==> src/rtl/synthesizer_channel_gate.sv <==
// Per-channel enable/gain stage feeding the synthesizer: shadow/active config tables
// committed at frame boundaries, plus a 2-cycle scale/round/saturate datapath.
module synthesizer_channel_gate #(
  parameter int unsigned NUM_CHANNELS        = 16,
  parameter int unsigned CHANNEL_INDEX_WIDTH = $clog2(NUM_CHANNELS),
  parameter int unsigned DATA_WIDTH          = 20,
  parameter int unsigned GAIN_WIDTH          = 8,
  parameter int unsigned GAIN_FRAC_BITS      = 6
) (
  input  logic                                Clk,
  input  logic                                Rst,
  input  logic                                Cfg_valid,
  input  logic [CHANNEL_INDEX_WIDTH-1:0]      Cfg_channel,
  input  logic                                Cfg_enable,
  input  logic [GAIN_WIDTH-1:0]               Cfg_gain,
  input  logic                                Cfg_commit,
  input  logic                                Input_valid,
  input  logic [CHANNEL_INDEX_WIDTH-1:0]      Input_index,
  input  logic [1:0][DATA_WIDTH-1:0]          Input_data,
  output logic                                Output_valid,
  output logic [CHANNEL_INDEX_WIDTH-1:0]      Output_index,
  output logic [1:0][DATA_WIDTH-1:0]          Output_data,
  output logic                                Commit_pending,
  output logic                                Error_saturation,
  output logic                                Error_frame_order
);

  localparam int unsigned PROD_W = DATA_WIDTH + GAIN_WIDTH + 1;
  localparam int unsigned SUM_W  = PROD_W + 1;
  localparam int unsigned RND_W  = SUM_W - GAIN_FRAC_BITS;

  localparam logic [GAIN_WIDTH-1:0]   UNITY   = GAIN_WIDTH'(1 << GAIN_FRAC_BITS);
  localparam logic signed [SUM_W-1:0] ROUND   = SUM_W'(1 << (GAIN_FRAC_BITS - 1));
  localparam logic signed [RND_W-1:0] SAT_MAX =
    {{(RND_W - DATA_WIDTH + 1){1'b0}}, {(DATA_WIDTH - 1){1'b1}}};
  localparam logic signed [RND_W-1:0] SAT_MIN =
    {{(RND_W - DATA_WIDTH + 1){1'b1}}, {(DATA_WIDTH - 1){1'b0}}};

  logic [NUM_CHANNELS-1:0]                 sh_en_q, sh_en_d, ac_en_q, ac_en_d;
  logic [NUM_CHANNELS-1:0][GAIN_WIDTH-1:0] sh_gain_q, sh_gain_d, ac_gain_q, ac_gain_d;
  logic                                    pending_q, pending_d;
  logic                                    boundary_c;

  logic                                    v1_q, en1_q;
  logic [CHANNEL_INDEX_WIDTH-1:0]          idx1_q;
  logic [1:0][PROD_W-1:0]                  prod_q, prod_d;
  logic signed [PROD_W-1:0]                gain_s;

  logic signed [SUM_W-1:0]                 sum_c [2];
  logic signed [RND_W-1:0]                 rnd_c [2];
  logic [1:0]                              clip_c;
  logic [1:0][DATA_WIDTH-1:0]              sat_c;

  logic                                    out_valid_q, out_valid_d;
  logic [CHANNEL_INDEX_WIDTH-1:0]          out_index_q, out_index_d;
  logic [1:0][DATA_WIDTH-1:0]              out_data_q, out_data_d;
  logic                                    sat_err_q, sat_err_d;

  logic                                    synced_q, synced_d;
  logic [CHANNEL_INDEX_WIDTH-1:0]          expected_q, expected_d;
  logic                                    frame_err_q, frame_err_d;

  assign boundary_c = Input_valid && (Input_index == '0);

  // Copy reads the pre-write shadow, so a same-cycle write lands only in shadow.
  always_comb begin
    sh_en_d   = sh_en_q;
    sh_gain_d = sh_gain_q;
    ac_en_d   = ac_en_q;
    ac_gain_d = ac_gain_q;
    pending_d = pending_q;
    if (boundary_c && pending_q) begin
      ac_en_d   = sh_en_q;
      ac_gain_d = sh_gain_q;
      pending_d = 1'b0;
    end else if (Cfg_commit) begin
      pending_d = 1'b1;
    end
    if (Cfg_valid) begin
      sh_en_d[Cfg_channel]   = Cfg_enable;
      sh_gain_d[Cfg_channel] = Cfg_gain;
    end
  end

  always_ff @(posedge Clk or posedge Rst) begin
    if (Rst) begin
      sh_en_q   <= '1;
      sh_gain_q <= {NUM_CHANNELS{UNITY}};
      ac_en_q   <= '1;
      ac_gain_q <= {NUM_CHANNELS{UNITY}};
      pending_q <= 1'b0;
    end else begin
      sh_en_q   <= sh_en_d;
      sh_gain_q <= sh_gain_d;
      ac_en_q   <= ac_en_d;
      ac_gain_q <= ac_gain_d;
      pending_q <= pending_d;
    end
  end

  // Stage 1 multiplies with the post-commit active entry (the index-0 sample sees new values).
  always_comb begin
    gain_s = PROD_W'($signed({1'b0, ac_gain_d[Input_index]}));
    for (int c = 0; c < 2; c++) begin
      prod_d[c] = PROD_W'($signed(Input_data[c])) * gain_s;
    end
  end

  always_ff @(posedge Clk or posedge Rst) begin
    if (Rst) begin
      v1_q   <= 1'b0;
      en1_q  <= 1'b0;
      idx1_q <= '0;
      prod_q <= '0;
    end else begin
      v1_q   <= Input_valid;
      en1_q  <= ac_en_d[Input_index];
      idx1_q <= Input_index;
      prod_q <= prod_d;
    end
  end

  // Stage 2: round half up, then clip to the signed sample range.
  always_comb begin
    for (int c = 0; c < 2; c++) begin
      sum_c[c]  = SUM_W'($signed(prod_q[c])) + ROUND;
      rnd_c[c]  = RND_W'(sum_c[c] >>> GAIN_FRAC_BITS);
      clip_c[c] = 1'b0;
      sat_c[c]  = rnd_c[c][DATA_WIDTH-1:0];
      if (rnd_c[c] > SAT_MAX) begin
        sat_c[c]  = SAT_MAX[DATA_WIDTH-1:0];
        clip_c[c] = 1'b1;
      end else if (rnd_c[c] < SAT_MIN) begin
        sat_c[c]  = SAT_MIN[DATA_WIDTH-1:0];
        clip_c[c] = 1'b1;
      end
    end
  end

  always_comb begin
    out_valid_d = v1_q;
    out_index_d = out_index_q;
    out_data_d  = out_data_q;
    sat_err_d   = 1'b0;
    if (v1_q) begin
      out_index_d = idx1_q;
      out_data_d  = en1_q ? sat_c : '0;
      sat_err_d   = en1_q && (|clip_c);
    end
  end

  // Frame tracker: first sample after reset only syncs; mismatches resync to index + 1.
  always_comb begin
    synced_d    = synced_q;
    expected_d  = expected_q;
    frame_err_d = 1'b0;
    if (Input_valid) begin
      frame_err_d = synced_q && (Input_index != expected_q);
      expected_d  = Input_index + CHANNEL_INDEX_WIDTH'(1);
      synced_d    = 1'b1;
    end
  end

  always_ff @(posedge Clk or posedge Rst) begin
    if (Rst) begin
      out_valid_q <= 1'b0;
      out_index_q <= '0;
      out_data_q  <= '0;
      sat_err_q   <= 1'b0;
      synced_q    <= 1'b0;
      expected_q  <= '0;
      frame_err_q <= 1'b0;
    end else begin
      out_valid_q <= out_valid_d;
      out_index_q <= out_index_d;
      out_data_q  <= out_data_d;
      sat_err_q   <= sat_err_d;
      synced_q    <= synced_d;
      expected_q  <= expected_d;
      frame_err_q <= frame_err_d;
    end
  end

  assign Output_valid      = out_valid_q;
  assign Output_index      = out_index_q;
  assign Output_data       = out_data_q;
  assign Commit_pending    = pending_q;
  assign Error_saturation  = sat_err_q;
  assign Error_frame_order = frame_err_q;

endmodule
==> config.mk <==
export PLATFORM = ihp-sg13g2
export DESIGN_NAME = synthesizer_channel_gate
export DESIGN_NICKNAME = d
export VERILOG_FILES = /design/src/rtl/synthesizer_channel_gate.sv
export SDC_FILE = /design/constraint.sdc
export NUM_CORES = 2
export LEC_CHECK = 0
export ABC_AREA = 1
export BUFFER_PORTS_ARGS = -buffer_cell sg13g2_buf_2
export CAP_MARGIN = 30
export CORE_AREA = 22 22 322 325
export CTS_BUF_LIST = sg13g2_buf_8
export DETAILED_ROUTE_END_ITERATION = 10
export DIE_AREA = 0 0 344 347
export HOLD_SLACK_MARGIN = 0.08
export PLACE_DENSITY = 0.79
export RECOVER_POWER = 100
export SYNTH_ARGS = -nofsm -noshare
export SYNTH_HDL_FRONTEND = slang
export SYNTH_SLANG_ARGS = --single-unit
==> constraint.sdc <==
create_clock -name Clk -period 6.8 [get_ports Clk]
set_clock_uncertainty 0.15 [all_clocks]
set_input_delay 0.34 -clock Clk [delete_from_list [all_inputs] [get_ports Clk]]
set_output_delay 0.34 -clock Clk [all_outputs]
set_load 0.005 [all_outputs]
# ---- After elaboration in Yosys (flattened, before gate mapping)
# Cells that the tools add are included.
# W data, S select, Z words.
dict set report op_classes {
  n_mul 2
  n_mux 25
  n_addsub 3
  magnitude_cmp 7
  reduce_logical 8
  n_eq_ne 1
}
# op count
set ops {}
lappend ops {{$bwmux W128} 1}
lappend ops {{$mux W128} 1}
lappend ops {{$mux W20} 4}
lappend ops {{$add A29 B7 Y30 const B} 2}
lappend ops {{$mul A20 B9 Y29} 2}
lappend ops {{$gt A24 B20 Y1 const B} 2}
lappend ops {{$lt A24 B20 Y1 const B} 2}
lappend ops {{$mux W40} 1}
lappend ops {{$bmux W8 S4} 1}
lappend ops {{$demux W8 S4} 1}
lappend ops {{$bwmux W16} 1}
lappend ops {{$mux W16} 1}
lappend ops {{$mux W8} 2}
lappend ops {{$lt A4 B5 Y1 const B} 2}
lappend ops {{$mux W1} 10}
lappend ops {{$logic_and A1 B1 Y1} 5}
lappend ops {{$add A4 B1 Y4 const B} 1}
lappend ops {{$bmux W1 S4} 1}
lappend ops {{$demux W1 S4} 1}
lappend ops {{$ge A4 B1 Y1 const B} 1}
lappend ops {{$logic_not A4 Y1} 1}
lappend ops {{$ne A4 B4 Y1} 1}
lappend ops {{$reduce_bool A2 Y1} 1}
lappend ops {{$reduce_or A2 Y1} 1}
dict set report word_totals {
  output_inout_bits 48
  register_bits 405
}

# ---- Logic depth before layout (Yosys ltp)
dict set report logic_depth {
  word_depth 7
  depth_mapped 53
  depth_no_buf 50
}

# ---- Worst setup path before layout
# No wires, ideal clock.
dict set report synth_path {
  path_type {input to register}
  start {input port Input_index[1]}
  end {register prod_q[26] in the netlist's numbering}
  arrival_ns 3.856
  path_stages 42
  path_buffers 10
  path_slack_ns 2.670
  required_ns 6.526
  path_cell_list {buf_16 nor2_2 buf_8 nand3_1 buf_4 buf_16 buf_8 buf_16 buf_16 buf_8 mux2_1 nand2_1 nand2b_1 nand3_1 nand2_1 buf_8 inv_4 buf_4 (+6 left out) xor2_1 xnor2_1 nand2b_1 nand2_1 nor2_1 nand3_1 nand2_2 nand2_2 nand2_2 nand3_1 nand2_2 nand3_1 nand2_2 nand3_1 nand2_2 nand3_1 nand2_1 xnor2_1}
}
# item line
set synth_rtl {}
lappend synth_rtl {{start: declaration} 18} ;# input logic [CHANNEL_INDEX_WIDTH-1:0] Input_index,
lappend synth_rtl {{end signal: assignment} 119} ;# prod_q <= prod_d;
lappend synth_rtl {{end: declaration} 46} ;# logic [1:0][PROD_W-1:0] prod_q, prod_d;

==> implementation parameters <==
Parameter                              Value

Cells and area
  Final core utilization ... 0.598
  Ant diodes ... 0
  Filler Cells Inserted ... 4849
  Fraction of layout cells with a size suffix above 1 ... 0.0449
  Final Net Count ... 4046
  Area growth from synthesis to final layout ... 3.23%

Worst setup path
  Crit start category ... input port
  Critical Path Sink ... prod_q[26]
  Data arrival, critical path ... 5.74 ns
  Slowest-stage cell, CP ... sg13g2_dlygate4sd3_1
  R2r worst-path depth ... 42
  FF-to-FF End ... prod_q[26]
  Flop-to-flop setup slack ... 1.36 ns
  Endpoint required time on the critical path ... 6.84 ns
  Origin of the worst setup path ... Input_index[3]
  Biggest cell delay along the critical path ... 0.36 ns
  Count of buffer and inverter cells on the critical path ... 9
  Endpoint kind of the worst setup timing path ... flip-flop
  Category of cells accounting for the largest share of critical-path delay ... simple AND/OR/NAND/NOR gates
  CP most frequent cell ... sg13g2_nand2_1
  Max FO, Critical Path ... 8
  Type of the setup path with the least slack ... input port to flip-flop
  Worst reg2reg path startpoint ... Commit_pending
  Number of logic stages on the critical path including buffering ... 43

Power and ir drop
  Static power due to leakage ... 2510 nW
  Largest vdd supply drop ... 12.6 mV
  Pwr/cell area ... 174 mW/mm^2
  Total chip power ... 9.32 mW

Detailed routing
  Post-detailed-route wirelength per cell ... 24.5 um
  DRT antenna net count ... 0
  Routed vias/inst ... 6.03
  DRC marker count from the first detailed-route iteration ... 1299
  First-pass DRT Iterations ... 5
  Via Count ... 24.1k
  Drc violations ... 0
  Wire length after detailed routing ... 97900 um

Synthesis
  Most used DFF post-synth ... sg13g2_dfrbpq_1
  Netlist area before placement ... 0.0518 sq mm
  Mapped Nets ... 3830
  Flip-flop and latch count after synthesis ... 393
  Gate count of the mapped netlist ... 3768
  Ys Warns ... 1
  Dominant cell type by area after synthesis ... sg13g2_dfrbpq_1
  Synth unique cells ... 36
  Synth area leaders ... sg13g2_dfrbpq_1 37%, sg13g2_nand2_1 11%, sg13g2_xor2_1 8.9%
  Syn_area_per_cell ... 13.8 sq um
  Sequential fraction of the synthesis area ... 0.372
  Area share of the largest cell type after synthesis ... 0.372

Status
  Status ... finished, final reports clean

Clock network
  Later-pin clock latency in the skew report ... 0.32 ns
  Clk slew on worst S/H paths ... 0.03 ns
  Total number of H-tree levels ... 3
  Number of buffers added for setup after CTS ... 0
  Num CTS Buffers ... 59
  Number of sinks on the clock net ... 393
  Max Buffers Root-to-Sink ... 3
  Cell at the root of the clock tree ... sg13g2_buf_8
  CTS tree ... done

Floorplanning
  Number of rows created at floorplan ... 79
  Standard cell core area ... 0.0894 sq mm
  Number of tapcells ... 0
  Horizontal die dimension ... 344 um
  Number of top-level design ports ... 110
  Die area ... 0.119 sq mm
  Effective utilization at floorplan ... 0.579
  Vertical extent of the die ... 347 um

STA
  Final Slew Violations ... 0
  Final Hold Viols ... 0
  Worst max-slew margin expressed relative to the limit ... 0.747
  Achievable Freq ... 175 MHz
  Final setup vio count ... 0
  Number of max-fanout violations in the final report ... 0
  Sum Neg Setup Slack ... 0 ns
  Crit path time final ... 5.70 ns
  Post-route worst setup slack ... 1.10 ns
  Ratio of final minimum period to clock period ... 0.839
  Worst Max-Slew Pin Slew ... 0.633 ns
  RSZ-0062 raised after global routing ... no

Global route
  Total routing usage reported by global routing ... 0.105
  Initial antenna violation count ... 0
  Total gr overflow ... 0
  Global-route wire length before repair ... 153000 um
  Vias in the first global route ... 23.4k
  Pin count of the biggest net entering global routing ... 9

Place
  Input/output buffers ... 109
  Dpl hpwl ... 79300 um
  Setup slack after placement ... 1.18 ns
  Routability Congestion ... 0.513

Min path
  Type of the tightest min-delay check ... flip-flop to flip-flop

Job
  Number of max-capacitance violations reported ... 0
-- cells by family (layout without fill, tap and decap cells) --
kind of cell,after synthesis,after routing,share of synthesized area
compound gates,547,547,0.101
xor+xnor,560,560,0.157
simple gates,1752,1752,0.272
mux,59,59,0.0207
flops,393,393,0.372
buf+inv,457,679,0.0772
-- worst min-delay path by stage --
stage                      end       startpoint  slack (ns)  depth (start not counted)
6_report       Output_data[30]  Output_data[30]        0.14                          2
3_5_place_dp     sh_gain_q[12]    sh_gain_q[12]        0.13                          2
3_3_place_gp    sh_gain_q[116]   sh_gain_q[116]        0.12                          2
4_1_cts          expected_q[1]              Rst        0.12                          2
5_1_grt            out_valid_d      Input_valid        0.13                          2
2_1_floorplan     Output_valid      out_valid_d        0.04                          0
-- cell usage after synthesis, types with 8 or more instances --
master           instances
sg13g2_dfrbpq_1        393
sg13g2_buf_1           118
sg13g2_inv_1           241
sg13g2_xor2_1          318
sg13g2_buf_16           12
sg13g2_nor4_1            8
sg13g2_and2_1           87
sg13g2_a21oi_1         201
sg13g2_a21o_1           67
sg13g2_nand2_2          62
sg13g2_inv_2            10
sg13g2_nor2_2           11
sg13g2_mux2_1           59
sg13g2_buf_2            26
sg13g2_nand2b_1        203
sg13g2_o21ai_1         262
sg13g2_nor2_1          337
sg13g2_xnor2_1         242
sg13g2_nor2b_1          72
sg13g2_buf_4            17
sg13g2_nand2_1         756
sg13g2_a22oi_1          13
sg13g2_nor3_1           20
sg13g2_buf_8            28
sg13g2_nand3_1         176
-- area by class of cell --
cell class / instances / area, sq um / share of cell area
timing repair buffer: 356 / 2760 / 0.0516
multi-input combinational: 2918 / 28500 / 0.532
sequential: 393 / 19300 / 0.360
clock inverter: 2 / 23.6 / 0.000441
clock buffer: 65 / 1530 / 0.0287
inverter: 256 / 1450 / 0.0270
-- worst min-delay path, cell delays in order (launching register included) --
cell and delay, ns:
sg13g2_dfrbpq_1 0.17, sg13g2_nand2b_1 0.04, sg13g2_o21ai_1 0.04
-- layout by cell type (no fill, tap or decap), types with 3 or more instances in the layout --
cell type | netlist | layout
sg13g2_nand2_1 | 756 | 779
sg13g2_dfrbpq_1 | 393 | 393
sg13g2_nor2_1 | 337 | 337
sg13g2_xor2_1 | 318 | 318
sg13g2_buf_1 | 118 | 299
sg13g2_o21ai_1 | 262 | 262
sg13g2_inv_1 | 241 | 244
sg13g2_xnor2_1 | 242 | 242
sg13g2_a21oi_1 | 201 | 203
sg13g2_nand2b_1 | 203 | 203
sg13g2_nand3_1 | 176 | 176
sg13g2_and2_1 | 87 | 87
sg13g2_nor2b_1 | 72 | 72
sg13g2_a21o_1 | 67 | 67
sg13g2_buf_8 | 28 | 65
sg13g2_mux2_1 | 59 | 59
sg13g2_buf_2 | 26 | 47
sg13g2_nand2_2 | 62 | 39
sg13g2_nor3_1 | 20 | 20
sg13g2_a22oi_1 | 13 | 13
sg13g2_nor2_2 | 11 | 11
sg13g2_dlygate4sd3_1 | 0 | 10
sg13g2_inv_2 | 10 | 9
sg13g2_nor4_1 | 8 | 8
sg13g2_nand3b_1 | 6 | 6
sg13g2_or2_1 | 5 | 5
sg13g2_nand4_1 | 4 | 4
sg13g2_inv_8 | 2 | 3
-- sequential cells by signal, indices dropped and copies added, names as in the netlist --
signal / count
prod_q: 46
Output_valid: 1
en1_q: 1
out_valid_d: 1
idx1_q: 4
Output_index: 4
Commit_pending: 1
sh_gain_q: 128
Error_frame_order: 1
ac_en_q: 16
expected_q: 4
Output_data: 40
ac_gain_q: 128
synced_q: 1
Error_saturation: 1
sh_en_q: 16
-- report_power, final --
group	total, mW	internal (mW)	switching, mW
clock	1.28	0.705	0.570
combinational	3.76	1.62	2.15
sequential	4.28	4.09	0.193
-- stage by stage --
step	hold WS [ns]	cell area, sq um	std cells
2_1_floorplan	0.0411	51800	3768
3_3_place_gp	0.125	52000	3913
3_5_place_dp	0.130	52000	3913
4_1_cts	0.116	53700	3990
5_1_grt	0.131	53500	3990
6_report	0.140	53500	3990
-- routing by layer --
| metal | vias up | wire, um | track usage |
|---|---|---|---|
| Metal1 | 12600 | - | - |
| Metal5 | - | 0 | 0 |
| Metal3 | 632 | 41400 | 0.161 |
| Metal4 | 0 | 4130 | 0.00123 |
| Metal2 | 10800 | 52300 | 0.266 |
-- repair_timing --
action,CTS,global route
hold endpoints to repair,14,0
hold buffers,10,0
gates resized for setup,0,0
(Power assumes the default switching activity.)
